File: src/rtl/mem_arbiter.sv
// mem_arbiter: two-requester round-robin arbiter and sequencer for a
// single-port synchronous RAM (depth 2**ADDR_W, width DATA_W).
//
// Every access takes exactly three cycles: IDLE (sample/arbitrate) ->
// ISSUE (drive RAM pins, grant pulse) -> DONE (read data strobe) -> IDLE.
//
// Ports:
//   clk, reset                 clock, synchronous active-high reset
//   reqN, weN, addrN, wdataN   requester N command (held until gntN)
//   gntN                       one-cycle grant pulse (ISSUE cycle)
//   rvalidN                    one-cycle read-data-valid (DONE cycle)
//   rdata                      shared read data, zero unless an rvalid is high
//   mem_write/addr/data_in     RAM control pins (registered)
//   mem_data_out               RAM read data, valid the cycle after the address
//
// Optional build macro MEM_ARBITER_STATS_EN adds grant_cnt0/grant_cnt1:
// saturating 8-bit counts of each requester's ISSUE cycles.

// Per-requester output stage: registered grant / read-valid strobes and,
// when enabled, the saturating grant counter.
module mem_arbiter_lane (
    input  logic       clk,
    input  logic       reset,
    input  logic       gnt_d,
    input  logic       rvalid_d,
    output logic       gnt,
    output logic       rvalid
`ifdef MEM_ARBITER_STATS_EN
    ,
    output logic [7:0] grant_cnt
`endif
);
    always_ff @(posedge clk) begin
        if (reset) begin
            gnt    <= 1'b0;
            rvalid <= 1'b0;
        end else begin
            gnt    <= gnt_d;
            rvalid <= rvalid_d;
        end
    end

`ifdef MEM_ARBITER_STATS_EN
    // gnt is high exactly during this requester's ISSUE cycle.
    always_ff @(posedge clk) begin
        if (reset)
            grant_cnt <= 8'd0;
        else if (gnt && grant_cnt != 8'hFF)
            grant_cnt <= grant_cnt + 8'd1;
    end
`endif
endmodule

module mem_arbiter #(
    parameter int ADDR_W = 5,
    parameter int DATA_W = 3
) (
    input  logic              clk,
    input  logic              reset,
    input  logic              req0,
    input  logic              we0,
    input  logic [ADDR_W-1:0] addr0,
    input  logic [DATA_W-1:0] wdata0,
    output logic              gnt0,
    output logic              rvalid0,
    input  logic              req1,
    input  logic              we1,
    input  logic [ADDR_W-1:0] addr1,
    input  logic [DATA_W-1:0] wdata1,
    output logic              gnt1,
    output logic              rvalid1,
    output logic [DATA_W-1:0] rdata,
    output logic              mem_write,
    output logic [ADDR_W-1:0] mem_addr,
    output logic [DATA_W-1:0] mem_data_in,
    input  logic [DATA_W-1:0] mem_data_out
`ifdef MEM_ARBITER_STATS_EN
    ,
    output logic [7:0]        grant_cnt0,
    output logic [7:0]        grant_cnt1
`endif
);
    localparam int NUM_REQ = 2;

    typedef struct packed {
        logic              we;
        logic [ADDR_W-1:0] addr;
        logic [DATA_W-1:0] wdata;
    } cmd_t;

    typedef enum logic [1:0] {IDLE, ISSUE, DONE} state_t;

    logic [NUM_REQ-1:0] req;
    cmd_t [NUM_REQ-1:0] req_cmd;

    assign req        = {req1, req0};
    assign req_cmd[0] = '{we: we0, addr: addr0, wdata: wdata0};
    assign req_cmd[1] = '{we: we1, addr: addr1, wdata: wdata1};

    // The address/data half of the command register lives directly in
    // mem_addr/mem_data_in; only the direction and winner need keeping.
    state_t             state_q, state_d;
    logic               is_read_q, is_read_d;
    logic               win_q, win_d;
    logic               last_winner_q, last_winner_d;
    logic               mem_write_d;
    logic [ADDR_W-1:0]  mem_addr_d;
    logic [DATA_W-1:0]  mem_data_in_d;
    logic [NUM_REQ-1:0] gnt_d, rvalid_d;
    logic [NUM_REQ-1:0] gnt_q, rvalid_q;
    logic               pick;
    cmd_t               sel_cmd;

    always_ff @(posedge clk) begin
        if (reset) begin
            state_q       <= IDLE;
            is_read_q     <= 1'b0;
            win_q         <= 1'b0;
            last_winner_q <= 1'b1;  // requester 0 wins the first contention
            mem_write     <= 1'b0;
            mem_addr      <= '0;
            mem_data_in   <= '0;
        end else begin
            state_q       <= state_d;
            is_read_q     <= is_read_d;
            win_q         <= win_d;
            last_winner_q <= last_winner_d;
            mem_write     <= mem_write_d;
            mem_addr      <= mem_addr_d;
            mem_data_in   <= mem_data_in_d;
        end
    end

    // Next-state and next-output logic. Outputs are registered, so the
    // values computed while in IDLE appear during ISSUE, and those
    // computed in ISSUE appear during DONE.
    always_comb begin
        state_d       = state_q;
        is_read_d     = is_read_q;
        win_d         = win_q;
        last_winner_d = last_winner_q;
        mem_write_d   = 1'b0;
        mem_addr_d    = mem_addr;
        mem_data_in_d = mem_data_in;
        gnt_d         = '0;
        rvalid_d      = '0;
        pick          = 1'b0;
        sel_cmd       = req_cmd[0];

        case (state_q)
            IDLE: begin
                if (|req) begin
                    // Contention goes to the requester that did not win last.
                    pick          = (&req) ? ~last_winner_q : req[1];
                    sel_cmd       = req_cmd[pick];
                    win_d         = pick;
                    last_winner_d = pick;
                    is_read_d     = ~sel_cmd.we;
                    gnt_d[pick]   = 1'b1;
                    mem_write_d   = sel_cmd.we;
                    mem_addr_d    = sel_cmd.addr;
                    mem_data_in_d = sel_cmd.wdata;
                    state_d       = ISSUE;
                end
            end
            ISSUE: begin
                rvalid_d[win_q] = is_read_q;
                state_d         = DONE;
            end
            DONE:    state_d = IDLE;
            default: state_d = IDLE;
        endcase
    end

`ifdef MEM_ARBITER_STATS_EN
    logic [NUM_REQ-1:0][7:0] grant_cnt;
`endif

    for (genvar i = 0; i < NUM_REQ; i++) begin : g_lane
        mem_arbiter_lane u_lane (
            .clk      (clk),
            .reset    (reset),
            .gnt_d    (gnt_d[i]),
            .rvalid_d (rvalid_d[i]),
            .gnt      (gnt_q[i]),
            .rvalid   (rvalid_q[i])
`ifdef MEM_ARBITER_STATS_EN
            ,
            .grant_cnt(grant_cnt[i])
`endif
        );
    end

    assign gnt0    = gnt_q[0];
    assign gnt1    = gnt_q[1];
    assign rvalid0 = rvalid_q[0];
    assign rvalid1 = rvalid_q[1];

`ifdef MEM_ARBITER_STATS_EN
    assign grant_cnt0 = grant_cnt[0];
    assign grant_cnt1 = grant_cnt[1];
`endif

    // RAM output is passed straight through, gated so rdata is zero
    // outside a read-valid cycle.
    assign rdata = (|rvalid_q) ? mem_data_out : '0;
endmodule

File: config.mk
export PLATFORM = ihp-sg13g2
export DESIGN_NAME = mem_arbiter
export DESIGN_NICKNAME = d
export VERILOG_FILES = /design/src/rtl/mem_arbiter.sv
export SDC_FILE = /design/constraint.sdc
export NUM_CORES = 1
export LEC_CHECK = 0
export ABC_CLOCK_PERIOD_IN_PS = 800
export BUFFER_PORTS_ARGS = -buffer_cell sg13g2_buf_4
export CORE_AREA = 18 18 81 84
export DETAILED_ROUTE_END_ITERATION = 8
export DIE_AREA = 0 0 99 102
export PLACE_DENSITY_LB_ADDON = 0.05
export REMOVE_ABC_BUFFERS = 1
export SETUP_SLACK_MARGIN = 0.2
export SYNTH_ARGS = -nofsm -noshare
export SYNTH_HDL_FRONTEND = slang
export SYNTH_SLANG_ARGS = --single-unit
File: constraint.sdc
create_clock -name clk -period 0.8 [get_ports clk]
set_input_delay 0.16 -clock clk [delete_from_list [all_inputs] [get_ports clk]]
set_output_delay 0.16 -clock clk [all_outputs]
set_load 0.01 [all_outputs]
File: ihp-sg13g2_excerpts/config.mk
# Excerpt of ihp-sg13g2/config.mk
# A value set with ?= is a default, which the design's own settings replace.
export DONT_USE_CELLS += \
sg13g2_lgcp_1 \
sg13g2_sighold \
sg13g2_slgcp_1 \
sg13g2_dfrbp_2
export IO_PLACER_V ?= Metal2
export IO_PLACER_H ?= Metal3
export CORE_MARGIN ?= 17.5
export PLACE_DENSITY ?= 0.65
export MIN_ROUTING_LAYER    ?= Metal2
export MAX_ROUTING_LAYER    ?= Metal5
File: ihp-sg13g2_excerpts/tech.lef
# Excerpt of ihp-sg13g2/lef/sg13g2_tech.lef
LAYER Metal2
  TYPE ROUTING ;
  DIRECTION VERTICAL ;
  PITCH 0.48 ;
  WIDTH 0.20 ;
END Metal2
LAYER Metal3
  TYPE ROUTING ;
  DIRECTION HORIZONTAL ;
  PITCH 0.42 ;
  WIDTH 0.20 ;
END Metal3
LAYER Metal4
  TYPE ROUTING ;
  DIRECTION VERTICAL ;
  PITCH 0.48 ;
  WIDTH 0.20 ;
END Metal4
LAYER Metal5
  TYPE ROUTING ;
  DIRECTION HORIZONTAL ;
  PITCH 0.42 ;
  WIDTH 0.20 ;
END Metal5
# Excerpt of ihp-sg13g2/lef/sg13g2_stdcell.lef
SITE CoreSite
  CLASS CORE ;
  SIZE 0.48 BY 3.78 ;
END CoreSite
File: ihp-sg13g2_excerpts/setRC.tcl
# Excerpt of ihp-sg13g2/setRC.tcl
# Resistance in kohm and capacitance in pF, per um of wire. Final timing uses extracted values instead.
set_layer_rc -layer Metal2 -resistance 2.53519E-03 -capacitance 1.69121E-04
set_layer_rc -layer Metal3 -resistance 1.54329E-03 -capacitance 1.82832E-04
set_layer_rc -layer Metal4 -resistance 6.31424E-04 -capacitance 1.66454E-04
set_layer_rc -layer Metal5 -resistance 6.84051E-04 -capacitance 8.57431E-05
set_wire_rc -signal -resistance 2.07259E-03 -capacitance 1.73072E-04
set_wire_rc -clock -resistance 2.48603E-03 -capacitance 1.44812E-04
File: ihp-sg13g2_excerpts/cells.lib
/* Parts of the Liberty data used for synthesis and timing (excerpt, values as in the source).
   Cells: for some kinds of gate, the type with the most instances after synthesis (run 1). It also
   covers part of the worst setup path after synthesis (run 1). Some of that path's arcs have their
   delay table, in full. Where several tables fit an arc's edges, the slowest sets its delay; tables
   that set no delay on this path are left out. Other cells, attributes and tables are omitted. */
/* ihp-sg13g2/lib/sg13g2_stdcell_typ_1p20V_25C.lib */
library (sg13g2_stdcell_typ_1p20V_25C) {
  delay_model : table_lookup;
  capacitive_load_unit (1,pf);
  leakage_power_unit : "1pW";
  time_unit : "1ns";
  voltage_unit : "1V";
  nom_temperature : 25;
  nom_voltage : 1.2;
  operating_conditions (sg13g2_stdcell_typ_1p20V_25C) {
    process : 1;
    temperature : 25;
    voltage : 1.2;
  }
  lu_table_template (TIMING_DELAY_7x7ds1) {
    variable_1 : input_net_transition;
    variable_2 : total_output_net_capacitance;
  }
  cell (sg13g2_a21o_1) {
    area : 12.7008;
    cell_leakage_power : 158.296;
    pin (X) {
      direction : "output";
      function : "((A1*A2)+B1)";
    }
    pin (A1) {
      direction : "input";
      capacitance : 0.00271758;
    }
    pin (A2) {
      direction : "input";
      capacitance : 0.00280734;
    }
    pin (B1) {
      direction : "input";
      capacitance : 0.00263163;
    }
  }
  cell (sg13g2_dfrbpq_1) {
    area : 48.9888;
    cell_leakage_power : 510.516;
    pin (Q) {
      direction : "output";
      function : "IQ";
    }
    pin (CLK) {
      direction : "input";
      capacitance : 0.00276968;
    }
    pin (D) {
      direction : "input";
      capacitance : 0.00141962;
    }
    pin (RESET_B) {
      direction : "input";
      capacitance : 0.00508666;
    }
    ff (IQ,IQN) {
      clear : "RESET_B'";
      clocked_on : "CLK";
      next_state : "D";
    }
  }
  cell (sg13g2_inv_1) {
    area : 5.4432;
    cell_leakage_power : 63.0032;
    pin (Y) {
      direction : "output";
      function : "!(A)";
      timing () {
        related_pin : "A";
        timing_sense : negative_unate;
        timing_type : combinational;
        cell_fall (TIMING_DELAY_7x7ds1) {
          index_1 ("0.0186, 0.0966, 0.174, 0.3294, 0.6408, 1.263, 2.5074");
          index_2 ("0.001, 0.0234, 0.039, 0.0648, 0.108, 0.18, 0.3");
          values ( \
            "0.0198838, 0.0721482, 0.106608, 0.163526, 0.258838, 0.417664, 0.68239", \
            "0.0396842, 0.11785, 0.155482, 0.21366, 0.309006, 0.467732, 0.732414", \
            "0.0504068, 0.151895, 0.196172, 0.259858, 0.357974, 0.517016, 0.781368", \
            "0.0639681, 0.20284, 0.259958, 0.33725, 0.447722, 0.613551, 0.87889", \
            "0.0825663, 0.278092, 0.355484, 0.457674, 0.59548, 0.788178, 1.07181", \
            "0.10692, 0.382434, 0.493138, 0.633677, 0.820791, 1.06594, 1.40599", \
            "0.138582, 0.518518, 0.678865, 0.883179, 1.1421, 1.4823, 1.92415" \
          );
        }
      }
    }
    pin (A) {
      direction : "input";
      capacitance : 0.00286745;
    }
  }
  cell (sg13g2_mux2_1) {
    area : 18.144;
    pin (X) {
      direction : "output";
      function : "(!S*A0)+(S*A1)";
      timing () {
        related_pin : "S";
        timing_sense : negative_unate;
        timing_type : combinational;
        when : "(A0 * !A1)";
        cell_fall (TIMING_DELAY_7x7ds1) {
          index_1 ("0.0186, 0.0966, 0.174, 0.3294, 0.6408, 1.263, 2.5074");
          index_2 ("0.001, 0.0234, 0.039, 0.0648, 0.108, 0.18, 0.3");
          values ( \
            "0.138607, 0.204684, 0.240811, 0.299048, 0.395457, 0.555442, 0.821987", \
            "0.171992, 0.237997, 0.274246, 0.332492, 0.428918, 0.58914, 0.855724", \
            "0.193266, 0.259153, 0.295551, 0.353757, 0.450214, 0.610351, 0.876965", \
            "0.223782, 0.289763, 0.326061, 0.384371, 0.480781, 0.640974, 0.90745", \
            "0.268417, 0.334422, 0.370815, 0.429111, 0.525507, 0.685743, 0.952196", \
            "0.330238, 0.396961, 0.433315, 0.491585, 0.588106, 0.748273, 1.01484", \
            "0.412935, 0.481315, 0.517845, 0.576458, 0.672935, 0.833431, 1.0999" \
          );
        }
      }
    }
    pin (A0) {
      direction : "input";
      capacitance : 0.00278055;
    }
    pin (A1) {
      direction : "input";
      capacitance : 0.00288461;
    }
    pin (S) {
      direction : "input";
      capacitance : 0.00505031;
    }
  }
}
* The excerpt's cells in the synthesized netlist (run 1)
** Cells by type
- dfrbpq_1 :: count 18, total area 881.8 um^2
- inv_1 :: count 14, total area 76.2 um^2
- a21o_1 :: count 10, total area 127.0 um^2
- mux2_1 :: count 9, total area 163.3 um^2
- other types (15) :: count 30, total area 328.4 um^2
- all cells :: count 81, total area 1576.7 um^2

* Worst setup path after synthesis (run 1), arc by arc
Ideal clock, no wire load.
** Start of the path
- Kind :: input-to-reg
- Input arrival :: 0.1600 ns
** Arcs
- inv_1 :: timing arc A->Y, transitions rise->fall, slew at the input 0.0000 ns, output load 0.0055 pF, arc delay 0.0244 ns, output arrival 0.1844 ns
- a21oi_2 :: timing arc B1->Y, transitions fall->rise, slew at the input 0.0199 ns, output load 0.0138 pF, arc delay 0.0790 ns, output arrival 0.2634 ns
- buf_8 :: timing arc A->X, transitions rise->rise, slew at the input 0.0826 ns, output load 0.0463 pF, arc delay 0.1048 ns, output arrival 0.3682 ns
- mux2_1 :: timing arc S->X, transitions rise->fall, slew at the input 0.0388 ns, output load 0.0028 pF, arc delay 0.1525 ns, output arrival 0.5207 ns
- a21o_1 :: timing arc A2->X, transitions fall->fall, slew at the input 0.0341 ns, output load 0.0014 pF, arc delay 0.1080 ns, output arrival 0.6287 ns
** At the end point
- Arrival time :: 0.6287 ns
- Data required time :: 0.6810 ns
- Path slack :: 0.0523 ns

==> metrics.cfg, run 1 <==
[synthesis]
yosysSeqAreaShare = 0.559
synth_area_per_cell_um2 = 19.5
ys.flop_type = dfrbpq_1
synthTopCellsByCount = dfrbpq_1, inv_1, a21o_1, nor3_1, mux2_1
synth_comb_area_leader = simple AND/OR/NAND/NOR gates
synth_area_um2 = 1580
synth.most_common_cell = dfrbpq_1
synth_cells = 81
synth_warnings = 1
synth_xor_area_frac = 0
synth.area.mux_share = 0.104
synth_seq_cells = 18
synth_compound_area_frac = 0.0955
synth_cell_types = 19
synth_area_leader_cell = dfrbpq_1
synth_top_area_frac = 0.559
yosys.area_share.simple = 0.154
synth_area_leaders = dfrbpq_1, mux2_1, a21o_1

[cts]
cts_hold_buf = 0
cts-htree-levels = 2
clockRootBuffer = buf_2
numCtsBuffers = 5
clk_latency_ns = 0.19
tritoncts = built
clock_path_buffers = 2
clk_pin_slew_ns = 0.05
clock_sinks = 18

[place]
routabilityCongestion = 0.492
port_buffers = 40
dp_hpwl_um = 2600
dpl_cell_area_um2 = 2320
place_ws_ns = -0.0873

[route]
wl_per_cell_um = 20.7
finalWirelength_um = 3440
ant_nets = 0
drc = 0
avgViaCountPerCell = 4.54
vias = 753
drt_iter0_markers = 47
firstDrtPassIters = 4

[power]
vdd_drop_max_mv = 5.84
finalPower_w = 0.00205
switchingPower_w = 0.000360
p_seq_frac = 0.654
p_sw_frac = 0.176
p_comb_frac = 0.183
power_density_nw_per_um2 = 776
leakagePower_nw = 109
power.internal_w = 0.00169
power_frac_clock = 0.163

[setup_path]
crit_fanout = 5
crit_family = buffers and inverters
critPathKind = reg -> reg
crit_slowest_cell = dfrbpq_2
crit_chain = buf_1, nor3_2, buf_2, nor3_1, a21o_1
crit_start = state_q[1]$_SDFFE_PP0P_
reg2regPathDepth = 5
reg2reg_slack_ns = -0.03
endpoint_kind = register
rr_startpoint = state_q[1]$_SDFFE_PP0P_
regToRegEndpoint = mem_addr[2]$_SDFFE_PP0P_
cp_num_buf_inv = 2
critical_path_arrival_ns = 0.91
crit_path_max_incr_delay_ns = 0.20
required_ns = 0.88
cp-start-kind = register

[layout]
fin_area_um2 = 2640
area_delta_synth_final_pct = 67.5
drive_above_1_share = 0.464
fillers = 202
n_antenna_cell = 0
nets = 191

[global_route]
grt_max_degree = 7
globalRouteTotalUtil = 0.0501
grt-ovfl-total = 0
grt_pass1_wl_um = 5180
grt_antenna_before_repair = 0
grt_pass1_vias = 775

[timing]
relSlewSlack = 0.923
period_minus_slack_ns = 0.832
whs_ns = 0.143
fin_skew_ns = 0.00507
rsz0062_at_grt = yes
worst_pin_slew_ns = 0.193
timing.final.crit_share = 1.04
drv_slew = 0
fanout_violations = 0
hold_violations = 0
fmax_ghz = 1.20
finalSetupViolCount = 5
fin_ws_ns = -0.0317

[floorplan]
rows = 17
pin_count = 41
die-area_um2 = 10100
start_util = 0.393
tap_cells = 0
coreArea_um2 = 4010
die-width_um = 99
die_y_um = 102

[worst_hold_path]
hp-class = in -> reg
min_to = state_q[1]$_SDFFE_PP0P_
hold_depth = 2
min_from = reset

[status]
outcome = finished, violations left
failed_checks = setup timing

[flow_run]
cap_violations = 0

-- registers in the layout, summed over array words and instances, names as in the netlist --
| register | flops |
|---|---|
| g_lane.u_lane.gnt | 2 |
| g_lane.u_lane.rvalid | 2 |
| is_read_q | 1 |
| last_winner_q | 1 |
| mem_addr | 5 |
| mem_data_in | 3 |
| mem_write | 1 |
| state_q | 2 |
| win_q | 1 |
-- routing by layer --
layer   vias up  routed length, um  share of wire  GRT usage
Metal5        -                  0              0          0
Metal4        0                 25         0.0073          0
Metal3        8               1330           0.39     0.0702
Metal2      316               2080           0.61      0.137
Metal1      429                  -              -          -
-- what timing repair did --
item,in CTS,in global routing
gates resized for setup,24,10
pin swaps,2,4
endpoints found under the setup margin,34,34
setup buffers,8,5
-- metrics by stage --
stage,std cells,TNS (ns),utilization
after floorplan,95,-0.227,-
after detailed placement,146,-0.717,0.578
after CTS,161,-0.00238,0.636
after global placement,146,-0.618,0.578
after global routing,166,-0.541,0.659
final,166,-0.101,0.659
-- worst max path at each step --
stage                                  end  slack [ns]  depth (start not counted)
5_1_grt           mem_addr[2]$_SDFFE_PP0P_       -0.06                          5
3_3_place_gp      mem_addr[2]$_SDFFE_PP0P_       -0.07                          6
3_5_place_dp      mem_addr[3]$_SDFFE_PP0P_       -0.09                          6
2_1_floorplan           win_q$_SDFFE_PP0P_       -0.04                          3
6_report          mem_addr[2]$_SDFFE_PP0P_       -0.03                          5
4_1_cts        mem_data_in[1]$_SDFFE_PP0P_      -0.001                          3
-- final cells by class --
class | instances | area [um2] | area share
inverters | 14 | 76.2 | 0.0288
multi-input cells | 45 | 572 | 0.216
clock inverters | 2 | 10.9 | 0.00412
clock buffers | 5 | 45.4 | 0.0172
repair buffers | 64 | 900 | 0.341
tie cells | 18 | 131 | 0.0495
flip-flops and latches | 18 | 907 | 0.343
-- cell families (layout without fill, tap and decap cells) --
kind of cell,Yosys count,in the layout
multiplexers,9,9
other,1,18
buffers and inverters,17,85
AND/OR/NAND/NOR,24,24
flip-flops,18,18
AO/OA/AOI/OAI,12,12
-- power groups by stage --
stage	Sequential, W	Combinational, W	Clock (W)
floorplan	0.00134	0.000118	0
global placement	0.00134	0.000298	0
detailed placement	0.00134	0.000302	0
CTS	0.00133	0.000351	0.000345
global route	0.00134	0.000407	0.000386
finish	0.00134	0.000374	0.000335
-- placed cells by master, fill, tap and decap left out, drive strengths merged, types with 2 or more instances in the layout --
cell type,synthesis,final
inv,14,16
dfrbpq,18,18
mux2,9,9
a21oi,2,2
tiehi,1,18
nor3,11,11
buf,3,69
nor2,4,4
nor2b,5,5
a21o,10,10
-- worst reg2reg max path: stages, from the launching register on --
cell,delay (ns)
dfrbpq_2,0.20
buf_1,0.08
nor3_2,0.14
buf_2,0.14
nor3_1,0.05
a21o_1,0.11
No activity file was read; power rests on OpenSTA's default activity.
==> run 2, diff against run 1 <==
CELL_PAD_IN_SITES_DETAIL_PLACEMENT = 0   (was unset)
CELL_PAD_IN_SITES_GLOBAL_PLACEMENT = 1   (was unset)
CORE_AREA = unset   (was 18 18 81 84)
CORE_UTILIZATION = 34   (was unset)
DIE_AREA = unset   (was 0 0 99 102)
==> metrics.cfg, run 2 (synthesis results as in run 1) <==
[status]
outcome = finished, violations left
failed_checks = setup timing

[place]
dp_hpwl_um = 2730
routabilityCongestion = 0.519
port_buffers = 40

[floorplan]
pin_count = 41
die-width_um = 103
die_y_um = 103
start_util = 0.363
rows = 17
die-area_um2 = 10600
coreArea_um2 = 4350
tap_cells = 0

[route]
drt_iter0_markers = 43
finalWirelength_um = 3470
wl_per_cell_um = 20.8
drc = 0
vias = 736
firstDrtPassIters = 4
dr_wl_metal3_um = 1370
ant_nets = 0
route.metal4.wl_um = 46
wl_metal2_um = 2060
avgViaCountPerCell = 4.41

[layout]
largest_register_ffs = 5
final_common_cell = buf_4
final_cell_mix = buf_4, tiehi, buf_8, inv_1, dfrbpq_2
fillers = 236
drive_above_1_share = 0.497
reg_top3 = mem_addr (5), mem_data_in (3)
area_delta_synth_final_pct = 72.7
nets = 192
n_antenna_cell = 0
max_flop_register = mem_addr

[cts]
cts-htree-levels = 2
clk_pin_slew_ns = 0.06
clk_latency_ns = 0.18
clock_path_buffers = 2
numCtsBuffers = 5
cts_hold_buf = 0
clockRootBuffer = buf_2
clock_sinks = 18
tritoncts = built

[timing]
tns_ns = -0.0740
fin_skew_ns = 0.00446
fin_ws_ns = -0.0110
fanout_violations = 0
fmax_ghz = 1.23
finalSetupViolCount = 12
rsz0062_at_grt = yes
hold_violations = 0
period_minus_slack_ns = 0.811
worst_pin_slew_ns = 0.145
timing.final.crit_share = 1.01
drv_slew = 0
relSlewSlack = 0.942

[setup_path]
crit_fanout = 3
crit_path_max_incr_delay_ns = 0.21
critPathKind = reg -> reg
crit_slowest_cell = dfrbpq_2
cp-start-kind = register
crit_chain = nor4_2, buf_2, and2_1, buf_1
critical_path_arrival_ns = 0.88
cp_num_buf_inv = 2
required_ns = 0.87
endpoint_kind = register
crit_family = simple AND/OR/NAND/NOR gates

[global_route]
grt_pass1_vias = 827
grt_pass1_wl_um = 5480
grt-ovfl-total = 0
globalRouteTotalUtil = 0.0491
grt_antenna_before_repair = 0
grt_max_degree = 9

[worst_hold_path]
hp-class = in -> reg

[power]
power_density_nw_per_um2 = 761
vdd_drop_max_mv = 8.10
finalPower_w = 0.00207
leakagePower_nw = 125

[flow_run]
cap_violations = 0

==> run 2: changes by cell type in the layout (fill, tap and decap cells not counted), sizes merged <==
cell / delta
buf: +1
==> run 2: metrics by stage <==
step	utilization	cells	hold WS [ns]	area, um2	setup slack [ns]
detailed placement	0.537	146	0.261	2340	-0.0853
global route	0.626	167	0.246	2720	-0.0819
global placement	0.537	146	0.252	2340	-0.0733
finish	0.626	167	0.264	2720	-0.0110
CTS	0.599	162	0.258	2610	0.0101
floorplan	-	95	0.230	1650	-0.0400
==> run 2: path summary, 6_finish.rpt <==
kind	start	to	slack (ns)	depth (start not counted)
worst min register to register	win_q$_SDFFE_PP0P_	g_lane[0].u_lane.rvalid$_SDFF_PP0_	0.28	1
worst max register to register	state_q[0]$_SDFFE_PP0P_	g_lane[1].u_lane.gnt$_SDFF_PP0_	-0.01	4
worst min-delay path	wdata1[1]	mem_data_in[1]$_SDFFE_PP0P_	0.26	3
worst max-delay path	state_q[0]$_SDFFE_PP0P_	g_lane[1].u_lane.gnt$_SDFF_PP0_	-0.01	4
==> run 2: tightest hold or removal path, delay by kind of cell <==
| kind | cells | cell delay, ns |
|---|---|---|
| AO/OA/AOI/OAI | 1 | 0.10 |
| buffers and inverters | 1 | 0.06 |
| multiplexers | 1 | 0.11 |
==> run 2: layout make-up <==
type / instances / area (um2) / area share
clock buffer: 5 / 45.4 / 0.0167
clock inverter: 2 / 10.9 / 0.00400
inverter: 14 / 76.2 / 0.0280
multi-input combinational: 45 / 581 / 0.213
sequential: 18 / 909 / 0.334
tie: 18 / 131 / 0.0480
timing repair buffer: 65 / 971 / 0.356
==> run 2: routing by layer <==
layer	global-route usage	share of wire	vias up
Metal1	-	-	433
Metal2	0.130	0.59	293
Metal3	0.0737	0.39	10
Metal4	0	0.013	0
Metal5	0	0	-
==> run 2: timing repair <==
item	in CTS	in global routing
pin swaps	15	8
setup buffers	9	5
cloned	0	0
resized for setup	29	14
setup endpoints to repair	34	33
==> run 2: report_power, final <==
| group | internal [W] | switching [W] |
|---|---|---|
| logic | 0.000276 | 0.000129 |
| registers | 0.00131 | 0.0000345 |
| clock network | 0.000132 | 0.000190 |
==> run 3, diff against run 2 <==
RECOVER_POWER = 50   (was unset)
==> metrics.cfg, run 3 (synthesis results as in run 1) <==
[status]
outcome = finished, violations left
failed_checks = setup timing

[timing]
fmax_ghz = 1.23
fin_ws_ns = -0.0116
fanout_violations = 0
timing.final.crit_share = 1.01
finalSetupViolCount = 12
tns_ns = -0.0856
hold_violations = 0
fin_skew_ns = 0.00429
rsz0062_at_grt = yes
drv_slew = 0
relSlewSlack = 0.930
worst_pin_slew_ns = 0.175
period_minus_slack_ns = 0.812

[layout]
drive_above_1_share = 0.461
largest_register_ffs = 5
final_common_cell = buf_4
multiInputGateArea_um2 = 573
reg_top3 = mem_addr (5), mem_data_in (3)
nets = 192
area_delta_synth_final_pct = 71.2
max_flop_register = mem_addr
stdcell_count = 167
n_antenna_cell = 0
fin_util = 0.621
final_cell_mix = buf_4, tiehi, inv_1, buf_8, buf_1
seq_area_um2 = 902
fillers = 242

[route]
wl_per_cell_um = 20.9
ant_nets = 0
drt_iter0_markers = 39
finalWirelength_um = 3490
firstDrtPassIters = 4
vias = 742
drc = 0
avgViaCountPerCell = 4.44

[power]
finalPower_w = 0.00206
power_frac_clock = 0.156
vdd_drop_max_mv = 8.22
leakagePower_nw = 125
switchingPower_w = 0.000352
p_seq_frac = 0.650
p_sw_frac = 0.171
power.internal_w = 0.00171
power_density_nw_per_um2 = 763
p_comb_frac = 0.194

[cts]
cts-htree-levels = 2
clockRootBuffer = buf_2
clk_latency_ns = 0.18
numCtsBuffers = 5
clock_sinks = 18
cts_hold_buf = 0
clk_pin_slew_ns = 0.06
tritoncts = built
clock_path_buffers = 2

[flow_run]
cap_violations = 0

[place]
port_buffers = 40
placedCellCount = 146
routabilityCongestion = 0.519
place_ws_ns = -0.0853
dp_hpwl_um = 2730

[floorplan]
pin_count = 41
die-area_um2 = 10600
rows = 17
coreArea_um2 = 4350
start_util = 0.363
die_y_um = 103
die-width_um = 103
tap_cells = 0

[setup_path]
reg2reg_slack_ns = -0.01
crit_chain = nor4_2, buf_2, and2_1, buf_1
cp_num_buf_inv = 2
required_ns = 0.87
critPathKind = reg -> reg
crit_path_max_incr_delay_ns = 0.21
rr_startpoint = state_q[0]$_SDFFE_PP0P_
critical_path_arrival_ns = 0.88
cp-start-kind = register
crit_fanout = 3
regToRegEndpoint = g_lane[1].u_lane.gnt$_SDFF_PP0_
crit_family = simple AND/OR/NAND/NOR gates
endpoint_kind = register
reg2regPathDepth = 4
crit_slowest_cell = dfrbpq_2

[worst_hold_path]
min_from = wdata1[1]
hold_depth = 3
min_to = mem_data_in[1]$_SDFFE_PP0P_
hp-class = in -> reg

[global_route]
grt-ovfl-total = 0
grt_pass1_wl_um = 5480
globalRouteTotalUtil = 0.0491
grt_pass1_vias = 827
grt_antenna_before_repair = 0
grt_max_degree = 9

==> run 3: cell count changes in the layout (fill, tap and decap cells not counted), sizes merged <==
cell | previous run | this run
dlygate4sd1 | 0 | 1
buf | 70 | 69
==> run 3: timing repair <==
| action | 4_1_cts | 5_1_grt |
|---|---|---|
| hold endpoints to repair | 0 | 0 |
| pin swaps | 15 | 8 |
| setup buffers | 9 | 5 |
| setup endpoints to repair | 34 | 33 |
| gates resized for setup | 29 | 14 |
==> run 3: power groups by stage <==
stage | combinational [W] | sequential [W] | clock (W)
finish | 0.000399 | 0.00134 | 0.000321
global route | 0.000433 | 0.00134 | 0.000378
CTS | 0.000368 | 0.00134 | 0.000333
detailed placement | 0.000309 | 0.00134 | 0
global placement | 0.000307 | 0.00134 | 0
floorplan | 0.000118 | 0.00134 | 0
==> run 3: worst max path at each step <==
stage | startpoint | end | slack, ns | cells past startpoint
CTS | last_winner_q$_SDFFE_PP1P_ | mem_write$_SDFF_PP0_ | 0.01 | 5
floorplan | state_q[1]$_SDFFE_PP0P_ | win_q$_SDFFE_PP0P_ | -0.04 | 3
detailed placement | req1 | mem_addr[2]$_SDFFE_PP0P_ | -0.09 | 6
global route | state_q[0]$_SDFFE_PP0P_ | win_q$_SDFFE_PP0P_ | -0.08 | 4
global placement | req1 | mem_data_in[2]$_SDFFE_PP0P_ | -0.07 | 6
finish | state_q[0]$_SDFFE_PP0P_ | g_lane[1].u_lane.gnt$_SDFF_PP0_ | -0.01 | 4
==> run 3: routing by layer <==
layer,track usage,vias up,wire length (um),share of wire
Metal4,0,0,39,0.011
Metal5,0,-,0,0
Metal1,-,432,-,-
Metal2,0.130,300,2070,0.59
Metal3,0.0737,10,1380,0.40
==> run 3: tightest hold or removal path, cell delays in order <==
cell	delay (ns)
buf_4	0.06
mux2_1	0.11
a21o_1	0.10
==> run 3: layout make-up <==
type / count / area share
Timing Repair Buffer: 65 / 0.356
Sequential cell: 18 / 0.334
Multi-Input combinational cell: 45 / 0.212
Tie cell: 18 / 0.0484
Inverter: 14 / 0.0282
Clock buffer: 5 / 0.0168
Clock inverter: 2 / 0.00403
==> run 3: stage by stage <==
stage | hold WS (ns) | area, um2
2_1_floorplan | 0.230 | 1650
3_3_place_gp | 0.252 | 2340
3_5_place_dp | 0.261 | 2340
4_1_cts | 0.258 | 2610
5_1_grt | 0.246 | 2700
6_report | 0.264 | 2700
